## config.mk

```make
export PLATFORM = ihp-sg13g2
export DESIGN_NAME = pulse_sequencer
export DESIGN_NICKNAME = d
export VERILOG_FILES = /design/src/rtl/pulse_seq_pkg.sv /design/src/rtl/pulse_seq_prescaler.sv /design/src/rtl/pulse_sequencer.sv
export SDC_FILE = /design/constraint.sdc
export NUM_CORES = 1
export LEC_CHECK = 0
export ABC_CLOCK_PERIOD_IN_PS = 1600
export BUFFER_PORTS_ARGS = -buffer_cell sg13g2_buf_2
export CAP_MARGIN = 20
export CORE_MARGIN = 20
export CORE_UTILIZATION = 54
export CTS_CLUSTER_SIZE = 8
export DETAILED_ROUTE_END_ITERATION = 8
export PLACE_DENSITY = 0.87
export SLEW_MARGIN = 20
export SYNTH_ARGS = -nofsm -noshare
export SYNTH_HDL_FRONTEND = slang
export SYNTH_SLANG_ARGS = --single-unit
```

## constraint.sdc

```tcl
create_clock -name CLKIN -period 1.6 [get_ports CLKIN]
set_input_delay 0.24 -clock CLKIN [delete_from_list [all_inputs] [get_ports CLKIN]]
set_output_delay 0.24 -clock CLKIN [all_outputs]
set_load 0.02 [all_outputs]
```

## src/rtl/pulse_seq_pkg.sv

```systemverilog
// Shared types and default sizing for the pulse sequencer.
package pulse_seq_pkg;

  typedef enum logic [1:0] {
    IDLE = 2'd0,
    HIGH = 2'd1,
    LOW  = 2'd2
  } state_e;

  localparam int unsigned DEF_CNT_W    = 14;
  localparam int unsigned DEF_NUM_W    = 5;
  localparam int unsigned DEF_PRESCALE = 100;

endpackage

```

## src/rtl/pulse_seq_prescaler.sv

```systemverilog
// Mod-PRESCALE base-tick counter with enable and synchronous clear.
module pulse_seq_prescaler
  import pulse_seq_pkg::*;
#(
  parameter int unsigned PRESCALE = DEF_PRESCALE
) (
  input  logic clk,
  input  logic rst_n,
  input  logic en,
  input  logic clr,
  output logic tick
);

  localparam int unsigned PW = (PRESCALE > 1) ? $clog2(PRESCALE) : 1;
  localparam logic [PW-1:0] LAST = PW'(PRESCALE - 1);

  logic [PW-1:0] cnt_q, cnt_d;

  always_ff @(posedge clk or negedge rst_n) begin
    if (!rst_n) begin
      cnt_q <= '0;
    end else begin
      cnt_q <= cnt_d;
    end
  end

  always_comb begin
    cnt_d = cnt_q;
    if (clr) begin
      cnt_d = '0;
    end else if (en) begin
      cnt_d = (cnt_q == LAST) ? '0 : cnt_q + PW'(1);
    end
  end

  always_comb begin
    tick = en && (cnt_q == LAST);
  end

endmodule

```

## src/rtl/pulse_sequencer.sv

```systemverilog
// Burst pulse generator: HIGH/LOW phase FSM driven by a mod-PRESCALE base tick.
// Optional macro PULSE_SEQ_REPEAT_EN adds a CONTINUOUS input for endless bursts.
module pulse_sequencer
  import pulse_seq_pkg::*;
#(
  parameter int unsigned PRESCALE = DEF_PRESCALE,
  parameter int unsigned CNT_W    = DEF_CNT_W,
  parameter int unsigned NUM_W    = DEF_NUM_W
) (
  input  logic             CLKIN,
  input  logic             RESETN,
  input  logic             START,
  input  logic             ABORT,
  input  logic [CNT_W-1:0] HIGH_TICKS,
  input  logic [CNT_W-1:0] LOW_TICKS,
  input  logic [NUM_W-1:0] NUM_PULSES,
`ifdef PULSE_SEQ_REPEAT_EN
  input  logic             CONTINUOUS,
`endif
  output logic             PULSE_OUT,
  output logic             TICK,
  output logic             BUSY,
  output logic             DONE,
  output logic [NUM_W-1:0] PULSES_LEFT
);

  state_e             state_q, state_d;
  logic               pulse_q, pulse_d;
  logic               done_q, done_d;
  logic [NUM_W-1:0]   left_q, left_d;
  logic [CNT_W-1:0]   tcnt_q, tcnt_d;
  logic [CNT_W-1:0]   high_q, high_d;
  logic [CNT_W-1:0]   low_q, low_d;
  logic               cont_q;
  logic               start_cont;
  logic               busy;
  logic               tick;
  logic [NUM_W-1:0]   left_dec;

`ifdef PULSE_SEQ_REPEAT_EN
  logic cont_d;
  assign start_cont = CONTINUOUS;
`else
  assign cont_q     = 1'b0;
  assign start_cont = 1'b0;
`endif

  assign busy = (state_q != IDLE);

  // Prescaler is forced to 0 whenever the sequencer is idle or aborting.
  pulse_seq_prescaler #(
    .PRESCALE (PRESCALE)
  ) u_prescaler (
    .clk   (CLKIN),
    .rst_n (RESETN),
    .en    (busy),
    .clr   (ABORT || !busy),
    .tick  (tick)
  );

  always_ff @(posedge CLKIN or negedge RESETN) begin
    if (!RESETN) begin
      state_q <= IDLE;
      pulse_q <= 1'b0;
      done_q  <= 1'b0;
      left_q  <= '0;
      tcnt_q  <= '0;
      high_q  <= '0;
      low_q   <= '0;
`ifdef PULSE_SEQ_REPEAT_EN
      cont_q  <= 1'b0;
`endif
    end else begin
      state_q <= state_d;
      pulse_q <= pulse_d;
      done_q  <= done_d;
      left_q  <= left_d;
      tcnt_q  <= tcnt_d;
      high_q  <= high_d;
      low_q   <= low_d;
`ifdef PULSE_SEQ_REPEAT_EN
      cont_q  <= cont_d;
`endif
    end
  end

  // Continuous bursts pin PULSES_LEFT at all-ones, so the "last pulse" test never fires.
  assign left_dec = cont_q ? left_q : left_q - NUM_W'(1);

  always_comb begin
    state_d = state_q;
    pulse_d = pulse_q;
    done_d  = 1'b0;
    left_d  = left_q;
    tcnt_d  = tcnt_q;
    high_d  = high_q;
    low_d   = low_q;
`ifdef PULSE_SEQ_REPEAT_EN
    cont_d  = cont_q;
`endif
    if (ABORT) begin
      state_d = IDLE;
      pulse_d = 1'b0;
      left_d  = '0;
      tcnt_d  = '0;
    end else begin
      case (state_q)
        IDLE: begin
          if (START) begin
            if ((HIGH_TICKS != '0) && (start_cont || (NUM_PULSES != '0))) begin
              state_d = HIGH;
              pulse_d = 1'b1;
              tcnt_d  = '0;
              high_d  = HIGH_TICKS;
              low_d   = LOW_TICKS;
              left_d  = start_cont ? '1 : NUM_PULSES - NUM_W'(1);
`ifdef PULSE_SEQ_REPEAT_EN
              cont_d  = CONTINUOUS;
`endif
            end else begin
              done_d = 1'b1;
            end
          end
        end
        HIGH: begin
          if (tick) begin
            if (tcnt_q == high_q - CNT_W'(1)) begin
              tcnt_d = '0;
              if ((left_q == '0) && !cont_q) begin
                state_d = IDLE;
                pulse_d = 1'b0;
                done_d  = 1'b1;
              end else if (low_q != '0) begin
                state_d = LOW;
                pulse_d = 1'b0;
              end else begin
                left_d = left_dec;
              end
            end else begin
              tcnt_d = tcnt_q + CNT_W'(1);
            end
          end
        end
        LOW: begin
          if (tick) begin
            if (tcnt_q == low_q - CNT_W'(1)) begin
              state_d = HIGH;
              pulse_d = 1'b1;
              left_d  = left_dec;
              tcnt_d  = '0;
            end else begin
              tcnt_d = tcnt_q + CNT_W'(1);
            end
          end
        end
        default: begin
          state_d = IDLE;
          pulse_d = 1'b0;
          left_d  = '0;
          tcnt_d  = '0;
        end
      endcase
    end
  end

  always_comb begin
    PULSE_OUT   = pulse_q;
    DONE        = done_q;
    BUSY        = busy;
    TICK        = tick;
    PULSES_LEFT = left_q;
  end

endmodule

```

## ihp-sg13g2_excerpts/config.mk

```make
# Excerpt of ihp-sg13g2/config.mk
# A value set with ?= is a default, which the design's own settings replace.
export DONT_USE_CELLS += \
sg13g2_lgcp_1 \
sg13g2_sighold \
sg13g2_slgcp_1 \
sg13g2_dfrbp_2
export MIN_ROUTING_LAYER    ?= Metal2
export MAX_ROUTING_LAYER    ?= Metal5
```

## ihp-sg13g2_excerpts/tech.lef

```lef
# Excerpt of ihp-sg13g2/lef/sg13g2_tech.lef
LAYER Metal1
  TYPE ROUTING ;
  DIRECTION HORIZONTAL ;
  PITCH 0.42 ;
  WIDTH 0.16 ;
END Metal1
LAYER Metal2
  TYPE ROUTING ;
  DIRECTION VERTICAL ;
  PITCH 0.48 ;
  WIDTH 0.20 ;
END Metal2
LAYER Metal3
  TYPE ROUTING ;
  DIRECTION HORIZONTAL ;
  PITCH 0.42 ;
  WIDTH 0.20 ;
END Metal3
LAYER Metal4
  TYPE ROUTING ;
  DIRECTION VERTICAL ;
  PITCH 0.48 ;
  WIDTH 0.20 ;
END Metal4
LAYER Metal5
  TYPE ROUTING ;
  DIRECTION HORIZONTAL ;
  PITCH 0.42 ;
  WIDTH 0.20 ;
END Metal5
# Excerpt of ihp-sg13g2/lef/sg13g2_stdcell.lef
SITE CoreSite
  CLASS CORE ;
  SIZE 0.48 BY 3.78 ;
END CoreSite
```

## ihp-sg13g2_excerpts/setRC.tcl

```tcl
# Excerpt of ihp-sg13g2/setRC.tcl
# Resistance in kohm and capacitance in pF, per um of wire. Final timing uses extracted values instead.
set_layer_rc -layer Metal2 -resistance 2.53519E-03 -capacitance 1.69121E-04
set_layer_rc -layer Metal3 -resistance 1.54329E-03 -capacitance 1.82832E-04
set_layer_rc -layer Metal4 -resistance 6.31424E-04 -capacitance 1.66454E-04
set_layer_rc -layer Metal5 -resistance 6.84051E-04 -capacitance 8.57431E-05
set_wire_rc -signal -resistance 2.07259E-03 -capacitance 1.73072E-04
set_wire_rc -clock -resistance 2.48603E-03 -capacitance 1.44812E-04
```

## ihp-sg13g2_excerpts/cells.lib

```liberty
/* Excerpt of the cell library that the flow read, with its values unchanged. Cells: for some kinds
   of gate, the type with the most total area after synthesis of the first run. It also covers part
   of the worst setup path after layout of the first run. Some of that path's arcs have their delay
   table, with only the index points near the path's slews and loads. Other cells, attributes and
   tables are omitted. */
/* ihp-sg13g2/lib/sg13g2_stdcell_typ_1p20V_25C.lib */
library (sg13g2_stdcell_typ_1p20V_25C) {
  delay_model : table_lookup;
  capacitive_load_unit (1,pf);
  leakage_power_unit : "1pW";
  time_unit : "1ns";
  voltage_unit : "1V";
  nom_temperature : 25;
  nom_voltage : 1.2;
  operating_conditions (sg13g2_stdcell_typ_1p20V_25C) {
    process : 1;
    temperature : 25;
    voltage : 1.2;
  }
  lu_table_template (TIMING_DELAY_7x7ds1) {
    variable_1 : input_net_transition;
    variable_2 : total_output_net_capacitance;
  }
  cell (sg13g2_a21oi_2) {
    area : 14.5152;
    pin (Y) {
      direction : "output";
      function : "!((A1*A2)+B1)";
      timing () {
        related_pin : "A1";
        timing_sense : negative_unate;
        timing_type : combinational;
        cell_rise (TIMING_DELAY_7x7ds1) {
          index_1 ("0.0186, 0.0966, 0.174");
          index_2 ("0.001, 0.0468");
          values ( \
            "0.0426892, 0.17852", \
            "0.0672979, 0.210893", \
            "0.0802396, 0.238021" \
          );
        }
      }
    }
    pin (A1) {
      direction : "input";
      capacitance : 0.00581304;
      rise_capacitance : 0.00575811;
      fall_capacitance : 0.00586796;
    }
    pin (A2) {
      direction : "input";
      capacitance : 0.00608028;
      rise_capacitance : 0.00617136;
      fall_capacitance : 0.0059892;
    }
    pin (B1) {
      direction : "input";
      capacitance : 0.00564011;
      rise_capacitance : 0.00578165;
      fall_capacitance : 0.00549856;
    }
  }
  cell (sg13g2_buf_2) {
    area : 9.072;
    pin (X) {
      direction : "output";
      function : "A";
      timing () {
        related_pin : "A";
        timing_sense : positive_unate;
        timing_type : combinational;
        cell_rise (TIMING_DELAY_7x7ds1) {
          index_1 ("0.0186, 0.0966");
          index_2 ("0.001, 0.0468");
          values ( \
            "0.0560683, 0.126202", \
            "0.0935084, 0.164723" \
          );
        }
      }
    }
    pin (A) {
      direction : "input";
      capacitance : 0.00261926;
      rise_capacitance : 0.002663;
      fall_capacitance : 0.00257552;
    }
  }
  cell (sg13g2_dfrbpq_1) {
    area : 48.9888;
    cell_leakage_power : 510.516;
    pin (Q) {
      direction : "output";
      function : "IQ";
      timing () {
        related_pin : "CLK";
        timing_sense : non_unate;
        timing_type : rising_edge;
        cell_fall (TIMING_DELAY_7x7ds1) {
          index_1 ("0.0186, 0.0966");
          index_2 ("0.001, 0.0234");
          values ( \
            "0.154285, 0.209118", \
            "0.191894, 0.246853" \
          );
        }
      }
    }
    pin (CLK) {
      direction : "input";
      capacitance : 0.00276968;
      rise_capacitance : 0.00296935;
      fall_capacitance : 0.00253673;
    }
    pin (D) {
      direction : "input";
      capacitance : 0.00141962;
      rise_capacitance : 0.00140953;
      fall_capacitance : 0.00142972;
    }
    pin (RESET_B) {
      direction : "input";
      capacitance : 0.00508666;
      rise_capacitance : 0.00509659;
      fall_capacitance : 0.00507838;
    }
    ff (IQ,IQN) {
      clear : "RESET_B'";
      clocked_on : "CLK";
      next_state : "D";
    }
  }
  cell (sg13g2_mux2_1) {
    area : 18.144;
    cell_leakage_power : 246.339;
    pin (X) {
      direction : "output";
      function : "(!S*A0)+(S*A1)";
    }
    pin (A0) {
      direction : "input";
      capacitance : 0.00278055;
      rise_capacitance : 0.00282301;
      fall_capacitance : 0.00273808;
    }
    pin (A1) {
      direction : "input";
      capacitance : 0.00288461;
      rise_capacitance : 0.0029269;
      fall_capacitance : 0.00284232;
    }
    pin (S) {
      direction : "input";
      capacitance : 0.00505031;
      rise_capacitance : 0.00509659;
      fall_capacitance : 0.00500403;
    }
  }
  cell (sg13g2_nand2_1) {
    area : 7.2576;
    cell_leakage_power : 81.2456;
    pin (Y) {
      direction : "output";
      function : "!(A*B)";
    }
    pin (A) {
      direction : "input";
      capacitance : 0.00288593;
      rise_capacitance : 0.00292764;
      fall_capacitance : 0.00284422;
    }
    pin (B) {
      direction : "input";
      capacitance : 0.00297812;
      rise_capacitance : 0.00309603;
      fall_capacitance : 0.0028602;
    }
  }
  cell (sg13g2_nand3_1) {
    area : 9.072;
    pin (Y) {
      direction : "output";
      function : "!(A*B*C)";
      timing () {
        related_pin : "A";
        timing_sense : negative_unate;
        timing_type : combinational;
        cell_fall (TIMING_DELAY_7x7ds1) {
          index_1 ("0.0966, 0.174");
          index_2 ("0.001, 0.0234, 0.039");
          values ( \
            "0.0694206, 0.217081, 0.310674", \
            "0.0856332, 0.252329, 0.347774" \
          );
        }
      }
    }
    pin (A) {
      direction : "input";
      capacitance : 0.00287977;
      rise_capacitance : 0.00291574;
      fall_capacitance : 0.0028438;
    }
    pin (B) {
      direction : "input";
      capacitance : 0.00300949;
      rise_capacitance : 0.00311491;
      fall_capacitance : 0.00290407;
    }
    pin (C) {
      direction : "input";
      capacitance : 0.00297917;
      rise_capacitance : 0.00310025;
      fall_capacitance : 0.00285809;
    }
  }
  cell (sg13g2_nor4_1) {
    area : 10.8864;
    cell_leakage_power : 99.7618;
    pin (Y) {
      direction : "output";
      function : "!(A+B+C+D)";
    }
    pin (A) {
      direction : "input";
      capacitance : 0.00298675;
      rise_capacitance : 0.0029524;
      fall_capacitance : 0.00302109;
    }
    pin (B) {
      direction : "input";
      capacitance : 0.003003;
      rise_capacitance : 0.00299387;
      fall_capacitance : 0.00301212;
    }
    pin (C) {
      direction : "input";
      capacitance : 0.00297233;
      rise_capacitance : 0.00298617;
      fall_capacitance : 0.00295848;
    }
    pin (D) {
      direction : "input";
      capacitance : 0.00283259;
      rise_capacitance : 0.00292446;
      fall_capacitance : 0.00274073;
    }
  }
  cell (sg13g2_or3_1) {
    area : 12.7008;
    pin (X) {
      direction : "output";
      function : "(A+B+C)";
      timing () {
        related_pin : "A";
        timing_sense : positive_unate;
        timing_type : combinational;
        cell_fall (TIMING_DELAY_7x7ds1) {
          index_1 ("0.0186, 0.0966");
          index_2 ("0.001, 0.0234");
          values ( \
            "0.132965, 0.207909", \
            "0.159973, 0.235072" \
          );
        }
      }
    }
    pin (A) {
      direction : "input";
      capacitance : 0.00259423;
      rise_capacitance : 0.00260481;
      fall_capacitance : 0.00258366;
    }
    pin (B) {
      direction : "input";
      capacitance : 0.00252763;
      rise_capacitance : 0.00256438;
      fall_capacitance : 0.00249088;
    }
    pin (C) {
      direction : "input";
      capacitance : 0.00240308;
      rise_capacitance : 0.00249939;
      fall_capacitance : 0.00230678;
    }
  }
  cell (sg13g2_xnor2_1) {
    area : 14.5152;
    cell_leakage_power : 194.767;
    pin (Y) {
      direction : "output";
      function : "!(A^B)";
    }
    pin (A) {
      direction : "input";
      capacitance : 0.00562179;
      rise_capacitance : 0.00565498;
      fall_capacitance : 0.0055886;
    }
    pin (B) {
      direction : "input";
      capacitance : 0.00508831;
      rise_capacitance : 0.00510961;
      fall_capacitance : 0.00506701;
    }
  }
}
```

### The excerpt's cells in the synthesized netlist of the first run

Instances and area:

| library cell | number | total area (um^2) |
|---|---|---|
| dfrbpq_1 | 57 | 2792.4 |
| mux2_1 | 48 | 870.9 |
| xnor2_1 | 29 | 420.9 |
| nor4_1 | 16 | 174.2 |
| nand2_1 | 23 | 166.9 |
| nand3_1 | 14 | 127.0 |
| or3_1 | 3 | 38.1 |
| buf_2 | 4 | 36.3 |
| a21oi_2 | 1 | 14.5 |
| types not in the excerpt (24) | 198 | 2015.6 |
| all cells | 393 | 6656.9 |

### Worst setup path after layout of the first run, arc by arc

With extracted wires. A load is pins plus wire; the timer also models wire resistance, so a delay can differ from the table's value at that load.

| start of the path | value |
|---|---|
| path type | register to register |
| clock arrival at the launching flip-flop | 0.3258 ns |

Arcs:

| library cell | pins | edges | input wire delay (ns) | input slew (ns) | output load (pF) | cell delay (ns) | output arrival (ns) |
|---|---|---|---|---|---|---|---|
| dfrbpq_1 | CLK->Q | rise->fall | 0.0000 | 0.0292 | 0.0083 | 0.1773 | 0.5031 |
| or4_1 | A->X | fall->fall | 0.0001 | 0.0344 | 0.0264 | 0.2863 | 0.7894 |
| o21ai_1 | A2->Y | fall->rise | 0.0003 | 0.1125 | 0.0106 | 0.1634 | 0.9531 |
| nand4_1 | C->Y | rise->fall | 0.0002 | 0.1432 | 0.0091 | 0.1835 | 1.1368 |
| nor4_2 | B->Y | fall->rise | 0.0001 | 0.1380 | 0.0059 | 0.1704 | 1.3073 |
| nand3_1 | A->Y | rise->fall | 0.0001 | 0.1163 | 0.0141 | 0.1628 | 1.4702 |
| buf_1 | A->X | fall->fall | 0.0003 | 0.1460 | 0.0084 | 0.1172 | 1.5877 |
| a21oi_2 | A1->Y | fall->rise | 0.0001 | 0.0384 | 0.0145 | 0.0894 | 1.6772 |
| buf_2 | A->X | rise->rise | 0.0001 | 0.0853 | 0.0304 | 0.1334 | 1.8107 |
| nor2b_1 | A->Y | rise->fall | 0.0002 | 0.0721 | 0.0037 | 0.0446 | 1.8555 |
| or3_1 | A->X | fall->fall | 0.0000 | 0.0287 | 0.0051 | 0.1501 | 2.0056 |

| at the end point | value |
|---|---|
| arrival | 2.0057 ns |
| data required time | 1.8124 ns |
| path slack | -0.1933 ns |

==> results.md, run 1 <==
- Number of maximum-capacitance violations: 0
- Final core utilization: 0.689
- Via count normalized by instance count: 6.18
- Max FO, Critical Path: 6
- Most instantiated library cell after synthesis: dfrbpq_1
- Remaining global-route overflow: 0
- Max-slew violation count: 0
- Distinct cell type count of the synthesized netlist: 33
- Data arrival time of the worst path: 2.01 ns
- Clock net sink count: 57
- Share of synthesized area occupied by flip-flops and latches: 0.419
- DPL Wire Length: 9.99 mm
- Number of well taps: 0
- Final period utilization: 1.12
- Worst vdd rail ir drop: 8.01 mV
- Status: finished with violations
- Max-fanout violation count: 1
- Most instantiated cells after synthesis: 57 x dfrbpq_1, 48 x mux2_1, 29 x xnor2_1, 23 x nand2_1
- Synthesized cell area: 6660 um^2
- Synthesized netlist net count: 430
- Avg Inst Size Synth: 16.9 um^2
- Overall power of the completed layout: 0.00627 W
- Die footprint: 22800 um^2
- WL/cell: 24.3 um
- Initial detailed-routing violation count: 201
- Area inside the core boundary: 11700 um^2
- Static leakage: 286 nW
- PD cells: 779 nW/um^2
- Number of remaining DRC errors: 0
- Number of standard-cell rows in the floorplan: 28
- Port buffer count: 45
- Least-Margin Pin Slew: 0.302 ns
- Synth top area cells: dfrbpq_1 42%, mux2_1 13%, xnor2_1 6.3%
- Timing-limited maximum frequency: 0.558 GHz
- Final setup TNS: -2.80 ns
- First-pass GRT wire length: 20.4 mm
- Fraction of final layout cells with drive strength greater than 1: 0.173
- Setup repair after global routing missed its margin: yes
- CTS H-tree lvls: 4
- Clock buffer depth: 2
- Type of the tightest min-delay check: input pin to register
- Nets: 559
- Number of standard cells after synthesis: 393
- Critical path type: register to register
- TritonRoute pass-1 iters: 4
- Hold Buf Count CTS: 0
- Clock Pin Slew Worst Setup and Hold Paths: 0.03 ns
- Area grow syn2layout: 21.0%
- Critical path startpoint category: register
- Antenna violations before repair: 0
- Warnings from Yosys: 1
- Area of combinational cells with multiple inputs: 3590 um^2
- Overall track demand over capacity in global routing: 0.0800
- Number of I/O pins: 46
- # diodes: 0
- Via count of the first global-routing pass: 3290
- Final setup violating endpoints: 21
- Post-Place Setup Slack: -0.138 ns
- Skew-Pair Late Insertion Delay: 0.33 ns
- CTS tree: built
- Leading register cell type out of synthesis: dfrbpq_1
- Starting density of the core: 0.570
- Overall routed net length: 12.8 mm
- GP Congestion: 0.496
- Vias: 3259
- Min Tclk post-route: 1.79 ns
- Critical Path Sink Type: register
- Worst Hold Slack: 0.101 ns
- Die Ht: 151 um
- Dominant cell type by area after synthesis: dfrbpq_1
- Buffer cell driving the clock tree root: buf_4
- Relative slew margins: 0.880
- Area share of the largest cell type after synthesis: 0.419
- Data required time at the worst endpoint: 1.81 ns
- Die width: 151 um
- Worst Skew: 0.00325 ns
- Cts bufs inserted: 17
- Pin count of the biggest net entering global routing: 17
- Final critical-path setup slack: -0.193 ns
- Antenna violation net count after detailed routing: 0
- Synthesis-stage register bit count: 57
- Endpoints failing hold: 0
- Fill cells: 528
- Violations in the final reports: max-fanout violations, negative setup slack
- Reg area: 2800 um^2
## worst paths after layout
kind	start	slack, ns	end	depth (start not counted)
min in group asynchronous	RESETN	0.15	tcnt_q[8]	1
setup / recovery	low_q[0]	-0.19	PULSES_LEFT[1]	10
hold reg to reg	u_prescaler.cnt_q[0]	0.28	u_prescaler.cnt_q[0]	1
setup reg to reg	low_q[0]	-0.19	PULSES_LEFT[1]	10
max in group asynchronous	RESETN	0.91	low_q[10]	3
hold / removal	LOW_TICKS[7]	0.10	low_q[7]	2
## layer usage
metal	global-route usage	up-vias	wire length, um
Metal5	0	-	0
Metal4	0.00678	0	893
Metal3	0.117	126	5270
Metal2	0.208	1447	6650
Metal1	-	1686	-
## state kept, by name (all words and copies together), names as in the netlist
register           flops
DONE                   1
PULSES_LEFT            5
high_q                14
low_q                 14
state_q                2
tcnt_q                14
u_prescaler.cnt_q      7
## per-stage QoR
step | cell area, um^2 | instances
3_3_place_gp | 7520 | 496
6_report | 8050 | 527
4_1_cts | 8010 | 524
5_1_grt | 8050 | 527
2_1_floorplan | 6660 | 393
3_5_place_dp | 7520 | 496
## area by class of cell
class,count,area share
inverter,12,0.00811
timing repair buffer,136,0.145
clock inverter,7,0.00473
sequential,57,0.347
clock buffer,17,0.0487
multi-input combinational,298,0.446
## worst max-delay path, cell delays in order, from the launching register on
cell and delay, ns:
dfrbpq_1 0.18, or4_1 0.29, o21ai_1 0.16, nand4_1 0.18, nor4_2 0.17, nand3_1 0.16
buf_1 0.12, a21oi_2 0.09, buf_2 0.13, nor2b_1 0.04, or3_1 0.15
## what timing repair did
action / in CTS / in global routing
gates resized for setup: 3 / 5
setup endpoints to repair: 20 / 21
setup buffers: 4 / 3
pin swaps: 7 / 12
## report_power, final
group	internal, W	switching, W
Combinational	0.00116	0.00111
Sequential	0.00257	0.000245
Clock	0.000765	0.000431
Total	0.00449	0.00179
## cells in the final DEF (no fill, tap or decap)
cell      netlist  final
buf_1          15     76
dfrbpq_1       57     55
buf_2           4     55
mux2_1         48     48
xnor2_1        29     29
nand2_1        23     23
buf_8           1     21
inv_1          12     19
nor2_1         16     16
xor2_1         15     15
a21oi_1        15     15
and2_1         14     14
nor3_1         15     14
nand3_1        14     14
nand2b_1       13     13
or2_1          12     12
o21ai_1        12     12
nor4_1         16     12
nand3b_1        8      8
nand4_1         7      7
nor4_2          3      7
nor2b_1         7      7
a21o_1          7      7
or4_1           5      5
a22oi_1         4      4
and4_1          3      3
or3_1           3      3
a221oi_1        3      3
nor3_2          1      2
nand2_2         2      2
and3_1          2      2
dfrbpq_2        0      2
a21oi_2         1      1
buf_4           6      1
## kinds of logic (layout without fill, tap and decap cells)
group,Yosys count,count (layout),share of synthesized area
DFF,57,57,0.419
buffers and inverters,38,172,0.0482
AOI/OAI and AO/OA,42,42,0.0654
muxes,48,48,0.131
and+or+nand+nor,164,164,0.240
xor gates and xnor gates,44,44,0.0959
(Power assumes the default switching activity.)
==> run 2, diff against run 1 <==
- PLACE_DENSITY: 0.87 -> 0.86
- SYNTH_HIERARCHICAL: not set -> 1
==> run 2 against run 1 <==
Against the previous run: clock power hardly changed; critical endpoint is now PULSES_LEFT[0]; cell count is 9.9% higher; flip-flop and latch count stayed put; non-clock buffer count is 10 higher; worst setup slack better by 0.0095 ns; combinational power is 45% lower; routed wire length is 26% higher; count of clock-buffer cells in the layout stayed put; die area is 5.0% higher; the flow still finishes with violations (max-fanout violations, negative setup slack); critical path depth is 2 higher; highest routed layer is now Metal5.
==> results.md, run 2 <==
- Area share of the largest cell type after synthesis: 0.393
- Xor/xnor cell area share of the yosys netlist: 0.0898
- Violations in the final reports: max-fanout violations, negative setup slack
- Die width: 155 um
- Skew-Pair Late Insertion Delay: 0.33 ns
- Cts bufs inserted: 17
- Relative slew margins: 0.896
- Worst Skew: 0.00442 ns
- CTS H-tree lvls: 4
- Die Ht: 155 um
- Warnings from Yosys: 4
- Via count of the first global-routing pass: 3686
- Status: finished with violations
- Most instantiated library cell after synthesis: dfrbpq_1
- Area inside the core boundary: 12500 um^2
- Most common cell after layout, fill and taps aside: buf_1
- Overall routed net length: 16.1 mm
- Final period utilization: 1.11
- Critical Path Sink Type: register
- Pin count of the biggest net entering global routing: 17
- DPL Wire Length: 11.7 mm
- PD cells: 559 nW/um^2
- Overall power of the completed layout: 0.00484 W
- Number of I/O pins: 46
- GP Congestion: 0.504
- Fill cells: 561
- Endpoints failing hold: 0
- Regs by FF count: high_q (14), low_q (14), tcnt_q (14)
- Worst vdd rail ir drop: 5.05 mV
- Largest family of logic cells by synthesized area: simple AND/OR/NAND/NOR gates
- Synthesized netlist net count: 480
- CTS tree: built
- Max-fanout violation count: 1
- Data required time at the worst endpoint: 1.82 ns
- Worst Hold Slack: 0.0981 ns
- Number of well taps: 0
- Static leakage: 303 nW
- Final setup violating endpoints: 22
- Synthesis-stage register bit count: 57
- Critical path type: register to register
- Critical path startpoint category: register
- Remaining global-route overflow: 0
- Max FO, Critical Path: 7
- Vias: 3897
- Max-slew violation count: 0
- # diodes: 0
- Post-Place Setup Slack: -0.149 ns
- Via count normalized by instance count: 6.73
- Share of synthesized area occupied by flip-flops and latches: 0.393
- Nets: 611
- Overall track demand over capacity in global routing: 0.0920
- Dominant cell type by area after synthesis: dfrbpq_1
- Clock net sink count: 57
- Leading register cell type out of synthesis: dfrbpq_1
- WL/cell: 27.9 um
- Number of maximum-capacitance violations: 0
- Synth top area cells: dfrbpq_1 39%, mux2_1 10%, xnor2_1 4.9%
- Starting density of the core: 0.568
- Buffer cell driving the clock tree root: buf_4
- Data arrival time of the worst path: 2.00 ns
- Least-Margin Pin Slew: 0.260 ns
- Min Tclk post-route: 1.78 ns
- Initial detailed-routing violation count: 400
- Antenna violations before repair: 0
- Antenna violation net count after detailed routing: 0
- Most instantiated cells after synthesis: 57 x dfrbpq_1, 42 x nor2_1, 40 x mux2_1, 24 x xnor2_1
- Clock buffer depth: 2
- TritonRoute pass-1 iters: 4
- Setup repair after global routing missed its margin: yes
- Share of synthesized cell area in and, or, nand and nor gates: 0.268
- Fraction of final layout cells with drive strength greater than 1: 0.225
- Port buffer count: 45
- Number of remaining DRC errors: 0
- Number of standard-cell rows in the floorplan: 29
- Clock Pin Slew Worst Setup and Hold Paths: 0.03 ns
- First-pass GRT wire length: 24.8 mm
- Distinct cell type count of the synthesized netlist: 36
- Die footprint: 23900 um^2
- Final critical-path setup slack: -0.184 ns
- Avg Inst Size Synth: 16.1 um^2
- Share of synthesized area spent on multiplexers: 0.102
- Compound-gate portion of the synthesized area: 0.0814
- Commonest cells after routing, fill and taps aside: 78 x buf_1, 58 x buf_2, 53 x dfrbpq_1, 40 x mux2_1, 29 x nor2_1
- Type of the tightest min-delay check: input pin to register
- Number of standard cells after synthesis: 443
- Area grow syn2layout: 21.9%
- Synthesized cell area: 7110 um^2
- Timing-limited maximum frequency: 0.561 GHz
==> run 2: changes by cell type after synthesis, moves of 8 or more <==
cell,before,now
buf_1,15,23
a21oi_1,15,23
nor2_1,16,42
mux2_1,48,40
==> run 2: cells by family (layout without fill, tap and decap cells) <==
| logic type | after synthesis | after routing |
|---|---|---|
| flops | 57 | 57 |
| buf+inv | 51 | 187 |
| compound gates | 55 | 55 |
| xor+xnor | 44 | 44 |
| mux | 40 | 40 |
| simple gates | 196 | 196 |
==> run 2: layout make-up <==
class,instances,area [um^2],share of cell area
inverter,17,105,0.0121
clock buffer,17,392,0.0452
sequential,57,2800,0.323
multi-input combinational,335,4010,0.463
timing repair buffer,146,1320,0.153
clock inverter,7,38.1,0.00440
==> run 2: repair_timing <==
item,in CTS,in global routing
pin swaps,34,16
hold buffers,0,0
endpoints found under the hold margin,0,0
setup buffers,7,8
setup endpoints to repair,22,22
resized for setup,24,11
==> run 2: through the flow <==
stage / area, um^2 / cells / TNS [ns] / utilization
global route: 8670 / 579 / -4.79 / 0.692
finish: 8670 / 579 / -3.05 / 0.692
CTS: 8560 / 571 / -1.06 / 0.684
global placement: 7930 / 540 / -1.24 / 0.633
detailed placement: 7930 / 540 / -2.35 / 0.633
floorplan: 7180 / 443 / -2.66 / -
==> run 2: power by group <==
group | total (W) | internal, W | switching [W]
Clock | 0.00122 | 0.000765 | 0.000450
Combinational | 0.00125 | 0.000588 | 0.000661
Sequential | 0.00238 | 0.00225 | 0.000133
Total | 0.00484 | 0.00360 | 0.00124
==> run 2: path summary, 6_finish.rpt <==
kind | end | start | slack, ns | cells after the start
worst max-delay path | PULSES_LEFT[0] | high_q[1] | -0.18 | 12
worst min-delay path | low_q[9] | LOW_TICKS[9] | 0.1 | 2
max in group asynchronous | tcnt_q[13] | RESETN | 0.96 | 3
worst min register to register | u_prescaler/cnt_q[3] | u_prescaler/cnt_q[3] | 0.34 | 2
min in group asynchronous | u_prescaler/cnt_q[4] | RESETN | 0.11 | 1
worst max register to register | PULSES_LEFT[0] | high_q[1] | -0.18 | 12
==> run 2: critical path, cell delays in order, from the launching register on <==
cell	delay, ns
dfrbpq_2	0.19
buf_2	0.11
or4_1	0.27
buf_4	0.11
buf_1	0.07
nor4_2	0.13
nor4_2	0.09
a21oi_2	0.10
nand4_1	0.17
buf_4	0.13
o21ai_1	0.09
a21oi_1	0.10
a21o_1	0.11
==> run 2: routing by layer <==
metal   part of all wire  up-vias  wire length (um)  global-route usage
Metal5            0.0031        -                50                   0
Metal3              0.35      296              5690               0.119
Metal4              0.11        9              1720             0.00826
Metal2              0.54     1726              8680               0.259
Metal1                 -     1866                 -                   -
==> run 3, diff against run 2 <==
- ABC_CLOCK_PERIOD_IN_PS: 1600 -> 1470
- CORE_MARGIN: 20 -> 24
- clock period: 1.6 -> 1.47 ns (I/O delays scaled with it)
==> run 3 against run 2 <==
Against the previous run: the flow still finishes with violations (max-fanout violations, negative setup slack); worst setup slack worse by 0.21 ns; first-iteration DRC count up 11%; via count up 14%; sequential share of layout area down 1.6 points; global-route usage down 0.26 points; combinational power up 21%; critical path depth down 1; non-clock buffer count up 50; register-to-register slack worse by 0.21 ns; die area up 11%; largest cell class unchanged; highest routed layer unchanged.
==> results.md, run 3 (synthesis results as in run 2) <==
- Commonest cells after routing, fill and taps aside: 130 x buf_1, 60 x buf_2, 51 x dfrbpq_1, 40 x mux2_1, 30 x nor2_1
- Cells on Worst Hold Path: 2
- Switching Share: 0.265
- Final period utilization: 1.27
- Number of standard-cell rows in the floorplan: 29
- Nets: 661
- Metal2 Track Usage GR: 0.245
- Die width: 163 um
- Final critical-path setup slack: -0.395 ns
- Launch instance of the worst register-to-register path: high_q[1]
- Clock buffer depth: 2
- Port buffer count: 45
- Cts bufs inserted: 17
- Hold Startpoint: LOW_TICKS[13]
- Metal4 demand-to-capacity share in global routing: 0.0117
- Worst vdd rail ir drop: 8.89 mV
- GP Congestion: 0.529
- Layer with the highest usage: Metal2
- Number of well taps: 0
- Starting density of the core: 0.565
- Fraction of power consumed by combinational cells: 0.275
- Slack of the worst reg-to-reg path: -0.39 ns
- Max-fanout violation count: 1
- Metal3 track utilization from global routing: 0.118
- Number of remaining DRC errors: 0
- Die Ht: 163 um
- PD cells: 601 nW/um^2
- DPL Wire Length: 12.1 mm
- Initial detailed-routing violation count: 444
- Critical Path Sink Type: register
- Vias: 4428
- Clock Pin Slew Worst Setup and Hold Paths: 0.03 ns
- Area grow syn2layout: 28.3%
- Overall track demand over capacity in global routing: 0.0893
- Via count of the first global-routing pass: 3979
- Area inside the core boundary: 12600 um^2
- Critical path startpoint category: register
- Remaining global-route overflow: 0
- Worst Skew: 0.0123 ns
- Area post-placement: 8220 um^2
- Regs by FF count: high_q (14), low_q (14), tcnt_q (14)
- Fraction of final layout cells with drive strength greater than 1: 0.217
- Fraction of power consumed by sequential logic: 0.468
- Least-Margin Pin Slew: 0.337 ns
- TritonRoute pass-1 iters: 4
- Timing-limited maximum frequency: 0.536 GHz
- Critical path type: register to register
- Data arrival time of the worst path: 2.08 ns
- Antenna violation net count after detailed routing: 0
- Worst reg-to-reg path cell count: 11
- Fraction of power consumed by the clock network: 0.257
- Worst Setup SP: high_q[1]
- Most common cell after layout, fill and taps aside: buf_1
- Max-slew violation count: 0
- WL/cell: 31.0 um
- Overall routed net length: 19.7 mm
- Relative slew margins: 0.866
- Post-Layout Inst Area: 9130 um^2
- Net load switching power: 0.00145 W
- Cell Int Power: 0.00403 W
- Violations in the final reports: max-fanout violations, negative setup slack
- Antenna violations before repair: 0
- Number of maximum-capacitance violations: 0
- CTS tree: built
- Endpoints failing hold: 0
- Data required time at the worst endpoint: 1.69 ns
- Type of the tightest min-delay check: input pin to register
- Clock net sink count: 57
- Skew-Pair Late Insertion Delay: 0.34 ns
- Status: finished with violations
- Worst Hold Endpoint: low_q[13]
- CTS H-tree lvls: 4
- R2R Path End: state_q[1]
- Via count normalized by instance count: 6.95
- Number of I/O pins: 46
- Final setup violating endpoints: 25
- Static leakage: 295 nW
- Pin count of the biggest net entering global routing: 17
- Die footprint: 26500 um^2
- Min Tclk post-route: 1.86 ns
- Fill cells: 489
- Setup repair after global routing missed its margin: yes
- Buffer cell driving the clock tree root: buf_4
- First-pass GRT wire length: 26.6 mm
- Final setup TNS: -8.85 ns
- Max FO, Critical Path: 4
- # diodes: 0
==> run 3: cell types whose count changed in the layout (fill, tap and decap cells not counted), sizes merged <==
cell  change
buf      +58
==> run 3: stage by stage <==
| stage | hold WS (ns) | power (W) | utilization | instances | worst slack [ns] |
|---|---|---|---|---|---|
| global placement | 0.340 | 0.00382 | 0.654 | 577 | -0.252 |
| detailed placement | 0.348 | 0.00390 | 0.654 | 577 | -0.266 |
| floorplan | 0.295 | 0.00350 | - | 443 | -0.344 |
| finish | 0.0764 | 0.00549 | 0.726 | 637 | -0.395 |
| CTS | 0.0675 | 0.00536 | 0.708 | 619 | -0.255 |
| global route | 0.0487 | 0.00571 | 0.726 | 637 | -0.492 |
==> run 3: power groups by stage <==
stage                     clock network, W  logic, W  registers [W]
after CTS                          0.00141   0.00139        0.00256
after floorplan                          0  0.000902        0.00260
after detailed placement                 0   0.00133        0.00257
final                              0.00141   0.00151        0.00257
after global routing               0.00150   0.00163        0.00259
after global placement                   0   0.00127        0.00256
==> run 3: how the worst max path moves through the flow <==
stage / endpoint / slack [ns] / cells past startpoint
finish: state_q[1] / -0.39 / 11
global route: u_prescaler/cnt_q[5] / -0.49 / 20
CTS: tcnt_q[13] / -0.25 / 14
detailed placement: PULSES_LEFT[0] / -0.27 / 9
global placement: PULSES_LEFT[0] / -0.25 / 9
floorplan: state_q[1] / -0.34 / 15
==> run 3: routing by layer <==
layer / vias to the layer above / wire [um] / share of wire
Metal5: - / 82 / 0.0042
Metal4: 8 / 3090 / 0.16
Metal3: 407 / 6880 / 0.35
Metal2: 2032 / 9670 / 0.49
Metal1: 1981 / - / -
==> run 3: final cells by class <==
cell class / instances / area [um^2] / area share
clock buffer: 25 / 450 / 0.0493
clock inverter: 7 / 38.1 / 0.00417
inverter: 17 / 105 / 0.0115
multi-input combinational: 335 / 4010 / 0.439
sequential: 57 / 2800 / 0.307
timing repair buffer: 196 / 1720 / 0.189
==> run 3: what timing repair did <==
action | CTS | global route
setup buffers | 11 | 22
hold buffers | 0 | 0
pin swaps | 32 | 26
endpoints found under the setup margin | 22 | 48
gates resized for setup | 24 | 17
==> run 3: worst max-delay path, stage by stage (launching register included) <==
cell and delay (ns):
dfrbpq_2 0.19, buf_1 0.08, buf_8 0.08, or4_1 0.26, buf_1 0.10, nor4_2 0.15, nor2_1 0.09, a21oi_2 0.13
and4_1 0.23, nand2b_1 0.10, a21o_2 0.16, mux2_1 0.18
